File: config.mk
export PLATFORM = asap7
export DESIGN_NAME = ci_fir_initiator
export DESIGN_NICKNAME = d
export VERILOG_FILES = /design/src/rtl/ci_pkg.sv /design/src/rtl/ci_watchdog.sv /design/src/rtl/ci_fir_initiator.sv
export SDC_FILE = /design/constraint.sdc
export NUM_CORES = 1
export LEC_CHECK = 0
export ABC_AREA = 1
export BUFFER_PORTS_ARGS = -buffer_cell BUFx2_ASAP7_75t_R
export CAP_MARGIN = 0
export CORE_MARGIN = 1
export CORE_UTILIZATION = 52
export CORNER = BC
export CTS_CLUSTER_DIAMETER = 5
export DETAILED_ROUTE_END_ITERATION = 12
export PLACE_DENSITY = 0.82
export SLEW_MARGIN = 20
export SYNTH_ARGS = -nofsm -noshare
export SYNTH_HDL_FRONTEND = slang
export SYNTH_SLANG_ARGS = --single-unit
File: constraint.sdc
# times in ps, capacitances in fF
create_clock -name clk -period 240 [get_ports clk]
set_input_delay 36 -clock clk [delete_from_list [all_inputs] [get_ports clk]]
set_output_delay 36 -clock clk [all_outputs]
set_load 3 [all_outputs]
File: src/rtl/ci_pkg.sv
// Shared custom-instruction constants and master FSM state encoding,
// used by the CI initiator and the CI slave wrappers.
package ci_pkg;

    localparam int CI_DATAA_W  = 9;
    localparam int CI_DATAB_W  = 2;
    localparam int CI_RESULT_W = 32;

    typedef logic [1:0] ci_state_t;

    localparam ci_state_t IDLE  = 2'd0;
    localparam ci_state_t ISSUE = 2'd1;
    localparam ci_state_t WAIT  = 2'd2;
    localparam ci_state_t HOLD  = 2'd3;

    function automatic logic [7:0] sat_inc8(input logic [7:0] v);
        return (v == 8'hFF) ? v : v + 8'd1;
    endfunction

endpackage

File: src/rtl/ci_watchdog.sv
// Loadable down-counter that flags the last enabled cycle of a
// TIMEOUT_CYCLES window.
module ci_watchdog
    import ci_pkg::*;
#(
    parameter int TIMEOUT_CYCLES = 32
) (
    input  logic clk,
    input  logic reset,
    input  logic load,
    input  logic en,
    output logic expire
);

    localparam int CW = $clog2(TIMEOUT_CYCLES + 1);
    localparam logic [CW-1:0] INIT = CW'(TIMEOUT_CYCLES);
    localparam logic [CW-1:0] ONE  = CW'(1);

    logic [CW-1:0] count;

    always_ff @(posedge clk or posedge reset) begin
        if (reset) begin
            count <= '0;
        end else if (load) begin
            count <= INIT;
        end else if (en && count != '0) begin
            count <= count - ONE;
        end
    end

    assign expire = en && (count == ONE);

endmodule

File: src/rtl/ci_fir_initiator.sv
// Custom-instruction master: turns a valid/ready request stream into
// CI start/wait cycles on the FIR slave and returns the result stream.
module ci_fir_initiator
    import ci_pkg::*;
#(
    parameter int DATAA_W        = CI_DATAA_W,
    parameter int DATAB_W        = CI_DATAB_W,
    parameter int RESULT_W       = CI_RESULT_W,
    parameter int TIMEOUT_CYCLES = 32
) (
    input  logic                clk,
    input  logic                reset,
    input  logic                s_valid,
    output logic                s_ready,
    input  logic [DATAA_W-1:0]  s_dataa,
    input  logic [DATAB_W-1:0]  s_datab,
    output logic                ci_clk_en,
    output logic                ci_start,
    output logic [DATAA_W-1:0]  ci_dataa,
    output logic [DATAB_W-1:0]  ci_datab,
    input  logic [RESULT_W-1:0] ci_result,
    input  logic [RESULT_W-1:0] ci_resultc,
    input  logic                ci_done,
    output logic                m_valid,
    input  logic                m_ready,
    output logic [RESULT_W-1:0] m_result,
    output logic [RESULT_W-1:0] m_resultc,
    output logic                m_timeout,
    output logic                busy,
    output logic [7:0]          err_count
);

    ci_state_t state;
    logic      accept;
    logic      wd_expire;

    // A HOLD handshake may chain straight into the next request.
    assign s_ready = (state == IDLE) || (state == HOLD && m_ready);
    assign accept  = s_valid && s_ready;
    assign busy    = (state != IDLE);

    ci_watchdog #(
        .TIMEOUT_CYCLES(TIMEOUT_CYCLES)
    ) u_watchdog (
        .clk   (clk),
        .reset (reset),
        .load  (state == ISSUE),
        .en    (state == WAIT),
        .expire(wd_expire)
    );

    always_ff @(posedge clk or posedge reset) begin
        if (reset) begin
            state     <= IDLE;
            ci_clk_en <= 1'b0;
            ci_start  <= 1'b0;
            ci_dataa  <= '0;
            ci_datab  <= '0;
            m_valid   <= 1'b0;
            m_result  <= '0;
            m_resultc <= '0;
            m_timeout <= 1'b0;
            err_count <= '0;
        end else begin
            ci_start <= 1'b0;
            unique case (state)
                IDLE: begin
                    if (accept) begin
                        ci_dataa  <= s_dataa;
                        ci_datab  <= s_datab;
                        ci_start  <= 1'b1;
                        ci_clk_en <= 1'b1;
                        state     <= ISSUE;
                    end
                end
                ISSUE: begin
                    state <= WAIT;
                end
                WAIT: begin
                    // done beats a simultaneous watchdog expiry
                    if (ci_done) begin
                        m_result  <= ci_result;
                        m_resultc <= ci_resultc;
                        m_timeout <= 1'b0;
                        m_valid   <= 1'b1;
                        ci_clk_en <= 1'b0;
                        state     <= HOLD;
                    end else if (wd_expire) begin
                        m_result  <= '0;
                        m_resultc <= '0;
                        m_timeout <= 1'b1;
                        m_valid   <= 1'b1;
                        ci_clk_en <= 1'b0;
                        err_count <= sat_inc8(err_count);
                        state     <= HOLD;
                    end
                end
                HOLD: begin
                    if (m_ready) begin
                        m_valid <= 1'b0;
                        state   <= IDLE;
                    end
                    if (accept) begin
                        ci_dataa  <= s_dataa;
                        ci_datab  <= s_datab;
                        ci_start  <= 1'b1;
                        ci_clk_en <= 1'b1;
                        state     <= ISSUE;
                    end
                end
                default: begin
                    state <= IDLE;
                end
            endcase
        end
    end

endmodule
File: asap7_excerpts/config.mk
# Excerpt of asap7/config.mk
# A value set with ?= is a default, which the design's own settings replace.
export DONT_USE_CELLS          = *x1p*_ASAP7* *xp*_ASAP7*
export DONT_USE_CELLS          += SDF* ICG*
export IO_PLACER_H             ?= M4
export IO_PLACER_V             ?= M5
export MIN_ROUTING_LAYER       ?= M2
export MIN_CLK_ROUTING_LAYER   ?= M4
export MAX_ROUTING_LAYER       ?= M7
File: asap7_excerpts/tech.lef
# Excerpt of asap7/lef/asap7_tech_1x_201209.lef
LAYER M2
  TYPE ROUTING ;
  DIRECTION HORIZONTAL ;
  WIDTH 0.018 ;
  PITCH 0.045 0.036 ;
END M2
LAYER M3
  TYPE ROUTING ;
  DIRECTION VERTICAL ;
  PITCH 0.036 ;
  WIDTH 0.018 ;
END M3
LAYER M4
  TYPE ROUTING ;
  DIRECTION HORIZONTAL ;
  PITCH 0.048 ;
  WIDTH 0.024 ;
END M4
LAYER M5
  TYPE ROUTING ;
  DIRECTION VERTICAL ;
  PITCH 0.048 ;
  WIDTH 0.024 ;
END M5
LAYER M6
  TYPE ROUTING ;
  DIRECTION HORIZONTAL ;
  PITCH 0.064 ;
  WIDTH 0.032 ;
END M6
LAYER M7
  TYPE ROUTING ;
  DIRECTION VERTICAL ;
  PITCH 0.064 ;
  WIDTH 0.032 ;
  TYPE ROUTING ;
  DIRECTION VERTICAL ;
END M7
# Excerpt of asap7/lef/asap7sc7p5t_28_R_1x_220121a.lef
SITE asap7sc7p5t
  CLASS CORE ;
  SIZE 0.054 BY 0.270 ;
END asap7sc7p5t
File: asap7_excerpts/setRC.tcl
# Excerpt of asap7/setRC.tcl
# Resistance in kohm and capacitance in fF, per um of wire. Final timing uses extracted values instead.
set_layer_rc -layer M2 -resistance 4.62311E-02 -capacitance 1.84542E-01
set_layer_rc -layer M3 -resistance 3.63251E-02 -capacitance 1.53955E-01
set_layer_rc -layer M4 -resistance 2.03083E-02 -capacitance 1.89434E-01
set_layer_rc -layer M5 -resistance 1.93005E-02 -capacitance 1.71593E-01
set_layer_rc -layer M6 -resistance 1.18619E-02 -capacitance 1.76146E-01
set_layer_rc -layer M7 -resistance 1.25311E-02 -capacitance 1.47030E-01
set_wire_rc -signal -resistance 3.23151E-02 -capacitance 1.73323E-01
set_wire_rc -clock -resistance 5.13971E-02 -capacitance 1.44549E-01
File: asap7_excerpts/cells.lib
/* An excerpt, not the whole library; the values are those that the flow read. Cells: for some kinds
   of gate, the type with the most instances after synthesis of run 1. It also covers part of the
   worst setup path after synthesis of run 1. Some of that path's arcs have their delay table, with
   only the index points near the path's slews and loads. Of an arc's conditions, only those that
   set its delay on the path are kept. Units and nominal conditions, the same in each file, are
   given once. Other cells, attributes and tables are omitted. */
/* asap7/lib/NLDM/asap7sc7p5t_AO_RVT_FF_nldm_211120.lib.gz */
library (asap7sc7p5t_AO_RVT_FF_nldm_211120) {
  delay_model : table_lookup;
  capacitive_load_unit (1,ff);
  leakage_power_unit : "1pW";
  time_unit : "1ps";
  voltage_unit : "1V";
  nom_temperature : 0;
  nom_voltage : 0.77;
  operating_conditions (PVT_0P77V_0C) {
    process : 1;
    temperature : 0;
    voltage : 0.77;
  }
  lu_table_template (delay_template_7x7_x1) {
    variable_1 : input_net_transition;
    variable_2 : total_output_net_capacitance;
  }
  cell (AO22x1_ASAP7_75t_R) {
    area : 0.13122;
    leakage_power () {
      value : 71.8776;
    }
    pin (Y) {
      direction : output;
      function : "(A1 * A2) + (B1 * B2)";
      timing () {
        related_pin : "B1";
        timing_sense : positive_unate;
        timing_type : combinational;
        when : "(!A1 * A2 * B2)";
        cell_rise (delay_template_7x7_x1) {
          index_1 ("5, 10");
          index_2 ("0.72, 1.44, 2.88");
          values ( \
            "15.0232, 17.5319, 21.8635", \
            "15.9356, 18.4395, 22.7721" \
          );
        }
      }
    }
    pin (A1) {
      direction : input;
      capacitance : 0.415121;
    }
    pin (A2) {
      direction : input;
      capacitance : 0.451093;
    }
    pin (B1) {
      direction : input;
      capacitance : 0.439486;
    }
    pin (B2) {
      direction : input;
      capacitance : 0.466129;
    }
  }
}
/* asap7/lib/NLDM/asap7sc7p5t_INVBUF_RVT_FF_nldm_220122.lib.gz */
library (asap7sc7p5t_INVBUF_RVT_FF_nldm_211120) {
  lu_table_template (delay_template_7x7_x1) {
    variable_1 : input_net_transition;
    variable_2 : total_output_net_capacitance;
  }
  cell (BUFx6f_ASAP7_75t_R) {
    area : 0.1458;
    pin (Y) {
      direction : output;
      function : "A";
      timing () {
        related_pin : "A";
        timing_sense : positive_unate;
        timing_type : combinational;
        cell_rise (delay_template_7x7_x1) {
          index_1 ("10, 20, 40");
          index_2 ("2.88, 5.76, 11.52");
          values ( \
            "12.7552, 14.4453, 17.3573", \
            "15.2904, 17.0001, 19.9247", \
            "18.7636, 20.5212, 23.5191" \
          );
        }
      }
    }
    pin (A) {
      direction : input;
      capacitance : 1.33316;
    }
  }
  cell (INVx1_ASAP7_75t_R) {
    area : 0.04374;
    leakage_power () {
      value : 32.6162;
    }
    pin (Y) {
      direction : output;
      function : "!A";
    }
    pin (A) {
      direction : input;
      capacitance : 0.683716;
    }
  }
}
/* asap7/lib/NLDM/asap7sc7p5t_SIMPLE_RVT_FF_nldm_211120.lib.gz */
library (asap7sc7p5t_SIMPLE_RVT_FF_nldm_250407) {
  lu_table_template (delay_template_7x7) {
    variable_1 : input_net_transition;
    variable_2 : total_output_net_capacitance;
  }
  cell (NAND2x2_ASAP7_75t_R) {
    area : 0.1458;
    pin (Y) {
      direction : output;
      function : "(!A) + (!B)";
      timing () {
        related_pin : "A";
        timing_sense : negative_unate;
        timing_type : combinational;
        cell_rise (delay_template_7x7) {
          index_1 ("20, 40, 80, 160");
          index_2 ("1.44, 2.88, 5.76");
          values ( \
            "12.2252, 14.6549, 18.7669", \
            "16.3774, 19.5022, 24.8643", \
            "22.4811, 26.5498, 33.5988", \
            "31.7285, 37.1278, 46.3945" \
          );
        }
      }
    }
    pin (A) {
      direction : input;
      capacitance : 2.09909;
    }
    pin (B) {
      direction : input;
      capacitance : 2.22176;
    }
  }
  cell (NOR2x1_ASAP7_75t_R) {
    area : 0.08748;
    cell_leakage_power : 45.8729;
    leakage_power () {
      value : 45.8729;
    }
    pin (Y) {
      direction : output;
      function : "(!A * !B)";
    }
    pin (A) {
      direction : input;
      capacitance : 1.08944;
    }
    pin (B) {
      direction : input;
      capacitance : 1.10419;
    }
  }
  cell (NOR2x2_ASAP7_75t_R) {
    area : 0.1458;
    pin (Y) {
      direction : output;
      function : "(!A * !B)";
      timing () {
        related_pin : "A";
        timing_sense : negative_unate;
        timing_type : combinational;
        cell_fall (delay_template_7x7) {
          index_1 ("20, 40, 80");
          index_2 ("1.44, 2.88, 5.76");
          values ( \
            "10.7156, 13.02, 16.8879", \
            "13.7775, 16.8085, 21.8272", \
            "17.9366, 21.8517, 28.4557" \
          );
        }
      }
    }
    pin (A) {
      direction : input;
      capacitance : 2.10831;
    }
    pin (B) {
      direction : input;
      capacitance : 2.22658;
    }
  }
}
/* asap7/lib/NLDM/asap7sc7p5t_SEQ_RVT_FF_nldm_220123.lib */
library (asap7sc7p5t_SEQ_RVT_FF_nldm_220123) {
  lu_table_template (delay_template_7x7) {
    variable_1 : input_net_transition;
    variable_2 : total_output_net_capacitance;
  }
  cell (DFFASRHQNx1_ASAP7_75t_R) {
    area : 0.37908;
    leakage_power () {
      value : 190.671;
    }
    pin (QN) {
      direction : output;
      function : "IQN";
      timing () {
        related_pin : "CLK";
        timing_sense : non_unate;
        timing_type : rising_edge;
        cell_fall (delay_template_7x7) {
          index_1 ("5, 10, 20");
          index_2 ("5.76, 11.52");
          values ( \
            "56.3899, 71.9257", \
            "57.9249, 73.4601", \
            "60.73, 76.2625" \
          );
        }
      }
    }
    pin (CLK) {
      direction : input;
      capacitance : 0.503152;
    }
    pin (D) {
      direction : input;
      capacitance : 0.623429;
    }
    pin (RESETN) {
      direction : input;
      capacitance : 0.802909;
    }
    pin (SETN) {
      direction : input;
      capacitance : 1.16446;
    }
    ff (IQN,IQNN) {
      clear : "!SETN";
      clocked_on : "CLK";
      next_state : "!D";
      preset : "!RESETN";
    }
  }
}
**Yosys cells after proc, flatten, opt, wreduce, memory -nomap -nowiden**

Index checks and enable logic that the tools add are counted.

- Flip-flop bits (word level): 95
- Bits of input ports: 80
- Output and inout port bits: 89

- Add/sub/neg operators: 2
- Equal/unequal tests: 10
- Mux-type cells: 22
- Bitwise gates (word level): 2
- Reduce and logical (&&, ||, !) cells: 19

Operators with widths:

| cell | count |
|---|---|
| 32-bit two-way mux | 3 |
| 6-bit two-way mux | 2 |
| 2-bit two-way mux | 5 |
| 2-bit nonzero test | 5 |
| 1-bit two-way mux | 9 |
| 3-bit AND reduction | 3 |
| 8-bit by 1-bit adder with 8-bit output, second input constant | 1 |
| 8-bit == test, second input constant | 1 |
| 2-bit one-hot mux with 4 select lines | 1 |
| 6-bit by 1-bit == test with 1-bit output, second input constant | 1 |
| 3-bit != test, second input constant | 2 |
| 6-bit nonzero test | 1 |
| 6-bit by 1-bit subtractor with 6-bit output, second input constant | 1 |
| 2-bit == test, second input constant | 2 |
| 1-bit logical AND | 4 |
| 2-bit != test, second input constant | 2 |
| 1-bit one-hot mux with 2 select lines | 2 |
| 2-bit AND reduction | 2 |
| 4-bit AND reduction | 1 |
| 2-bit by 1-bit == test with 1-bit output, second input constant | 1 |
| 2-bit zero test | 1 |
| 2-bit by 1-bit != test with 1-bit output, second input constant | 1 |
| 1-bit inverter | 2 |
| 2-bit OR reduction | 1 |
| 1-bit logical OR | 1 |

**Logic depth before layout (Yosys ltp)**

Gate-level depths: netlist of run 1.

- Depth in word-level cells: 6
- Mapped depth: 8
- Depth with buffers taken out: 6

**By module**

Synthesis of run 1 repeated with hierarchy kept, for this count alone.

- Cell total of the unflattened synthesis: 393
- Area, all modules: 63.277 um^2

By module, submodules not included:

| module | instances | cells an instance | area each (um^2) |
|---|---|---|---|
| ci_fir_initiator | 1 | 339 | 56.643 |
| ci_watchdog | 1 | 54 | 6.634 |

**Worst setup path after synthesis of run 1**

Ideal clock, no wire load.

- Path type: flip-flop to flip-flop
- Start: register state[0]
- End: register m_result[2]
- Setup time: 14.8 ps
- Arrival time: 161.3 ps
- Data required time: 225.2 ps
- Path slack: 63.9 ps
- Cell stages (with the launch flop): 7
- Path buffers: 2
- Clock period less this slack: 176.1 ps
- Cells stage by stage: DFFASRHQNx1 NAND2x2 NOR2x2 AOI21x1 BUFx6f BUFx6f AO22x1

- Longest elaborated chain between the ends: 4

Ends and longest elaborated chain:

| what | line | text |
|---|---|---|
| start: declaration | ci_fir_initiator.sv:33 | `ci_state_t state;` |
| start signal: assignment | ci_fir_initiator.sv:54 | `state <= IDLE;` |
| start signal: assignment | ci_fir_initiator.sv:73 | `state <= ISSUE;` |
| start signal: assignment | ci_fir_initiator.sv:77 | `state <= WAIT;` |
| 2-bit == test * | ci_fir_initiator.sv:48, ci_fir_initiator.sv:66 |  |
| 1-bit logical AND | ci_watchdog.sv:31 | `assign expire = en && (count == ONE);` |
| 2-bit nonzero test (no line) | -- |  |
| 2-bit AND reduction (no line) * | -- |  |
| end signal: assignment | ci_fir_initiator.sv:82 | `m_result <= ci_result;` |
| end: declaration | ci_fir_initiator.sv:26 | `output logic [RESULT_W-1:0] m_result,` |

Every way passes the cells marked *; elsewhere a longest branch is shown, timed or not.
A chain may end at the register's enable or synchronous reset.

**Final worst setup path of run 1**

- Start: register state[1]
- End: register m_resultc[7]

- Longest elaborated chain between the ends: 4

Ends and longest elaborated chain:

| what | line | text |
|---|---|---|
| 2-bit == test * | ci_fir_initiator.sv:48, ci_fir_initiator.sv:66 |  |
| 1-bit logical AND | ci_watchdog.sv:31 |  |
| 2-bit nonzero test (no line) | -- |  |
| 2-bit AND reduction (no line) * | -- |  |
| end signal: assignment | ci_fir_initiator.sv:83 | `m_resultc <= ci_resultc;` |
| end: declaration | ci_fir_initiator.sv:27 | `output logic [RESULT_W-1:0] m_resultc,` |

Marked as above.

**Use of the excerpt's cells after synthesis of run 1**

Cells by type:

| library cell | count | total area (um^2) |
|---|---|---|
| INVx1 | 101 | 4.418 |
| DFFASRHQNx1 | 95 | 36.013 |
| AO22x1 | 61 | 8.004 |
| NOR2x1 | 29 | 2.537 |
| BUFx6f | 6 | 0.875 |
| NOR2x2 | 2 | 0.292 |
| NAND2x2 | 1 | 0.146 |
| types not in the excerpt (19) | 96 | 10.250 |
| all cells | 391 | 62.534 |

**Cell delays on the worst setup path before layout of run 1**

Ideal clock, no wire load.

- Path type: flip-flop to flip-flop
- Launch clock arrival: 0.0 ps

Arcs:

| library cell | pins | transitions | input slew (ps) | load (fF) | cell delay (ps) | output arrival (ps) |
|---|---|---|---|---|---|---|
| DFFASRHQNx1 | CLK to QN | rise to fall | 0.0 | 5.99 | 55.5 | 55.5 |
| NAND2x2 | A to Y | fall to rise | 41.5 | 5.43 | 24.6 | 80.1 |
| NOR2x2 | A to Y | rise to fall | 28.6 | 3.98 | 16.3 | 96.4 |
| AOI21x1 | A2 to Y | fall to rise | 18.7 | 3.06 | 16.9 | 113.3 |
| BUFx6f | A to Y | rise to rise | 24.5 | 7.32 | 18.6 | 131.9 |
| BUFx6f | A to Y | rise to rise | 11.1 | 4.73 | 14.1 | 146.0 |
| AO22x1 | B1 to Y | rise to rise | 8.2 | 0.62 | 15.3 | 161.3 |

- Arrival time: 161.3 ps
- Data required time: 225.2 ps
- Path slack: 63.9 ps

==> impl_metrics.json, run 1 <==
{
  "outcome": "finished, final reports clean",
  "finalCriticalPeriod_ps": 219.3,
  "place_hpwl_um": 979.1,
  "whs_ps": 6.674,
  "worst_setup_path_start_kind": "flop",
  "critical_path_buf_inv_count": 2,
  "grt_max_degree": 65,
  "avgRoutedWirePerCell_um": 1.723,
  "core_area_um2": 117.8,
  "synth_comb_area_leader": "compound AO/OA/AOI/OAI gates",
  "r2r_slack_ps": 21,
  "gr-total-overflow": 0,
  "irDropWorstVdd_uv": 18320,
  "synthSimpleGateAreaFrac": 0.1191,
  "cap_violations": 0,
  "relSlewSlack": 0.5875,
  "reg2reg_depth": 5,
  "drt_wl_total_um": 1397,
  "cp_top_family": "flip-flops",
  "p_per_area_mw_per_mm2": 31800,
  "drtIter0Drc": 98,
  "clkTransAtPathRegs_ps": 22,
  "multi_input_area_um2": 20.05,
  "synthToLayoutAreaGrowth_pct": 39.31,
  "post_synth_xor_area_fraction": 0.007694,
  "cts_setup_buffers": 0,
  "globalplace.congestion": 0.5490,
  "drive_above_1_share": 0.3940,
  "yosysSeqAreaShare": 0.5759,
  "syn_inst": 391,
  "grt_pass1_wl_um": 2205,
  "synth_compound_area_frac": 0.1938,
  "rsz0062_at_grt": "false",
  "synth.distinct_cells": 26,
  "cts.path.max_buffers": 2,
  "crit_slowest_cell": "DFFASRHQNx1",
  "fillCellCount": 549,
  "final_cell_mix": "245 x BUFx2, 100 x INVx1, 95 x DFFASRHQNx1, 95 x TIEHIx1, 61 x AO22x1",
  "clock_sinks": 95,
  "syn-cell-area_um2": 62.53,
  "critical_path_depth": 5,
  "io_buffers": 168,
  "drt_pass1_iterations": 4,
  "num_io_pins": 169,
  "setup_viol": 0,
  "grt_pass1_vias": 4738,
  "whs_path_depth": 3,
  "path_class": "flop to flop",
  "final_nets": 806,
  "cts_buffers": 9,
  "path_cells": "INVx2, NAND2x2, NOR2x1, BUFx3, AO22x1",
  "ys_warn_count": 1,
  "max_freq_mhz": 4560,
  "die_h_um": 12.97,
  "htreeDepth": 3,
  "drtAntennaViolNets": 0,
  "worst_pin_slew_ps": 132.0,
  "ff_latch_area_um2": 36.01,
  "critical_path_required_ps": 275,
  "die-area_um2": 168.1,
  "hold_viol_final": 0,
  "row_count": 40,
  "slowest_delay_ps": 58,
  "root_buffer": "BUFx4",
  "finClkSkew_ps": 3.545,
  "die_x_um": 12.97,
  "p_leak_nw": 35.03,
  "tritoncts": "built",
  "final_core_util": 0.7395,
  "avgSynthCellArea_um2": 0.1599,
  "timing.final.crit_share": 0.9137,
  "vias": 4859,
  "cp-end-kind": "flop",
  "min_path_type": "primary input to flop",
  "drt-vias-per-instance": 5.991,
  "synthAdderAreaFrac": 0,
  "p_total_w": 0.002770,
  "cp.arrival_ps": 254,
  "synth-seq-cells": 95,
  "drc": 0,
  "final_common_cell": "BUFx2",
  "gr-usage-all-layers": 0.1023,
  "clock_latency_ps": 48,
  "cp_max_fo": 64,
  "setup-tns-final_ps": 0,
  "report.final.slew_viol_count": 0,
  "initial_core_util": 0.5308,
  "antenna_cells": 0
}
-- state kept, by name (all words and copies together), names as in the netlist --
signal / flops
ci_clk_en: 1
ci_dataa: 9
ci_datab: 2
ci_start: 1
err_count: 8
m_result: 32
m_resultc: 32
m_timeout: 1
m_valid: 1
state: 2
u_watchdog.count: 6
-- final timing paths --
path	from	endpoint
max in group asynchronous	reset	ci_dataa[7]
min in group asynchronous	reset	m_result[23]
hold / removal	m_ready	m_valid
setup reg to reg	state[1]	m_resultc[7]
setup / recovery	state[1]	m_resultc[7]
hold reg to reg	u_watchdog.count[3]	u_watchdog.count[3]
-- worst reg2reg max path, stage by stage, from the launching register on --
cell	delay, ps
DFFASRHQNx1	58
INVx2	16
NAND2x2	14
NOR2x1	15
BUFx3	34
AO22x1	69
-- area by class of cell --
class,instances,share of cell area
sequential,95,0.4134
timing repair buffer,249,0.2099
clock inverter,6,0.008536
clock buffer,10,0.01138
inverter,103,0.05222
tap,80,0.02678
multi-input combinational,173,0.2301
tie,95,0.04770
-- logic make-up after synthesis --
family / after synthesis
and+or+nand+nor: 70
AOI/OAI and AO/OA: 100
xor gates and xnor gates: 3
buffers and inverters: 122
other: 1
DFF: 95
-- metrics by stage --
stage / instances / area [µm²] / setup WS (ps)
6_report: 811 / 87.12 / 20.71
5_1_grt: 811 / 87.12 / 14.15
4_1_cts: 810 / 87.04 / 20.72
3_5_place_dp: 719 / 79.84 / 42.74
3_3_place_gp: 719 / 79.84 / 47.08
2_1_floorplan: 485 / 66.65 / 30.18
-- per-layer routing --
| metal | global-route usage | vias up | routed length [µm] |
|---|---|---|---|
| M1 | - | 1807 | - |
| M2 | 0.2063 | 2553 | 434 |
| M3 | 0.2083 | 387 | 693 |
| M4 | 0.04283 | 108 | 171 |
| M5 | 0.04894 | 2 | 97 |
| M6 | 0 | 2 | 0 |
| M7 | 0 | - | 0 |
-- synth_stat cells, drive strengths merged --
cell	number	area share
DFFASRHQN	95	0.58
AO21	17	0.024
NOR3	4	0.010
TIEHI	1	0.00070
AOI21	4	0.0075
NAND3	9	0.025
AND3	2	0.0028
OAI21	13	0.024
XOR2	3	0.0077
BUF	19	0.030
AND2	7	0.011
NOR2	31	0.045
NAND2	16	0.023
OR3	1	0.0016
AO22	64	0.13
INV	103	0.073
OA21	2	0.0033
-- power breakdown --
part	total, W	internal, W	switching, W
sequential	0.00109	0.000945	0.000142
combinational	0.00136	0.000576	0.000783
clock	0.000324	0.000113	0.000211
-- what timing repair did --
action,4_1_cts,5_1_grt
endpoints found under the setup margin,0,0
gates resized for setup,0,0
hold buffers,75,1
hold endpoints to repair,75,1
Power figures use the tool's default switching activity.
==> inputs of run 2 (changes only) <==
Settings changed: MAX_ROUTING_LAYER from default to M5.
==> impl_metrics.json, run 2 (synthesis results as in run 1) <==
{
  "outcome": "finished, final reports clean",
  "critical_path_required_ps": 276,
  "reg.largest.list": "m_result x32, m_resultc x32, ci_dataa x9",
  "drive_above_1_share": 0.3940,
  "placed_area_um2": 79.84,
  "drt_pass1_iterations": 2,
  "relSlewSlack": 0.5738,
  "core_area_um2": 117.8,
  "place_hpwl_um": 987.1,
  "root_buffer": "BUFx4",
  "worst_pin_slew_ps": 136.4,
  "gr-total-overflow": 0,
  "clkTransAtPathRegs_ps": 21,
  "finClkSkew_ps": 2.751,
  "die_h_um": 12.97,
  "cts_resized": 0,
  "min_path_type": "primary input to flop",
  "drt-vias-per-instance": 5.958,
  "final_core_util": 0.7436,
  "p_leak_nw": 35.58,
  "dp.cells": 719,
  "cts_setup_buffers": 0,
  "die-area_um2": 168.1,
  "cap_violations": 0,
  "final_cell_mix": "244 x BUFx2, 100 x INVx1, 95 x DFFASRHQNx1, 95 x TIEHIx1, 61 x AO22x1",
  "row_count": 40,
  "top_layer": "M5",
  "drt_wl_total_um": 1372,
  "drtAntennaViolNets": 0,
  "cts_buffers": 9,
  "wl_m3_um": 671,
  "setup_viol": 0,
  "crit_slowest_cell": "DFFASRHQNx1",
  "whs_ps": 8.161,
  "setup-tns-final_ps": 0,
  "clock_latency_ps": 48,
  "finalCriticalPeriod_ps": 218.7,
  "irDropWorstVdd_uv": 18210,
  "avgRoutedWirePerCell_um": 1.692,
  "route.m4.wl_um": 149,
  "grt_max_degree": 65,
  "cp_max_fo": 64,
  "timing.final.crit_share": 0.9111,
  "worst_setup_path_start_kind": "flop",
  "fin_cells": 811,
  "io_buffers": 168,
  "drtIter0Drc": 119,
  "die_x_um": 12.97,
  "num_io_pins": 169,
  "htreeDepth": 3,
  "final_nets": 806,
  "gr-usage-all-layers": 0.1318,
  "initial_core_util": 0.5308,
  "antenna_cells": 0,
  "final_common_cell": "BUFx2",
  "rsz0062_at_grt": "false",
  "cp_top_family": "flip-flops",
  "drc": 0,
  "globalplace.congestion": 0.6131,
  "vias": 4832,
  "wl_m2_um": 451,
  "report.final.slew_viol_count": 0,
  "grt_pass1_vias": 4681,
  "final_area_um2": 87.60,
  "cp.arrival_ps": 254,
  "grt_pass1_wl_um": 2184,
  "hold_viol_final": 0,
  "cts.path.max_buffers": 2,
  "path_class": "flop to flop",
  "path_cells": "INVx2, NAND2x2, NOR2x1, BUFx3, AO22x1",
  "cp-end-kind": "flop",
  "clock_sinks": 95,
  "synthToLayoutAreaGrowth_pct": 40.08,
  "slowest_delay_ps": 57,
  "p_per_area_mw_per_mm2": 32420,
  "max_freq_mhz": 4573,
  "tritoncts": "built",
  "critical_path_buf_inv_count": 2
}
==> run 2: cell count changes in the layout (fill, tap and decap cells not counted) <==
cell and delta:
INVx4 +2, CKINVDCx5p33 +1, CKINVDCx6p67 -1, BUFx12 +3, BUFx2 -1, INVx3 -4
==> run 2: path summary, 6_finish.rpt <==
path	endpoint	slack, ps	startpoint	depth (start not counted)
worst max-delay path	m_result[22]	21	state[1]	5
worst min-delay path	m_valid	8	m_ready	3
worst max register to register	m_result[22]	21	state[1]	5
worst min register to register	u_watchdog.count[3]	44	u_watchdog.count[3]	1
max in group asynchronous	ci_dataa[7]	146	reset	4
min in group asynchronous	m_result[23]	12	reset	3
==> run 2: tightest hold or removal path: cells and delay by family <==
kind	cells	cell delay (ps)
AO/OA/AOI/OAI	1	15
buffers and inverters	1	11
AND/OR/NAND/NOR	1	8
==> run 2: final cells by class <==
type / instances / area (µm²)
multi-input cells: 173 / 20.05
fillers: 510 / 30.21
clock inverters: 4 / 0.5978
repair buffers: 249 / 18.28
tie cells: 95 / 4.155
inverters: 103 / 4.549
flip-flops and latches: 95 / 36.01
clock buffers: 12 / 1.618
well taps: 80 / 2.333
==> run 2: through the flow <==
step | setup WS [ps] | total power (W)
after floorplan | 30.18 | 0.002084
after global placement | 47.01 | 0.002406
after detailed placement | 43.68 | 0.002430
after CTS | 20.99 | 0.002845
after global routing | 14.11 | 0.002938
final | 21.34 | 0.002840
==> run 2: per-layer routing <==
metal  global-route usage  vias up
M7                      -        -
M6                      -        0
M5                0.04745        0
M4                0.03183      105
M3                 0.2050      381
M2                 0.2139     2539
M1                      -     1807
==> run 2: repair_timing <==
item	CTS	global route
endpoints found under the setup margin	0	0
hold endpoints to repair	74	2
hold buffers	74	2
==> run 2: report_power, final <==
part           total (W)  internal, W  switching (W)
Combinational    0.00136     0.000576       0.000781
Sequential       0.00109     0.000945       0.000142
Clock           0.000395     0.000187       0.000208
Total            0.00284      0.00171        0.00113
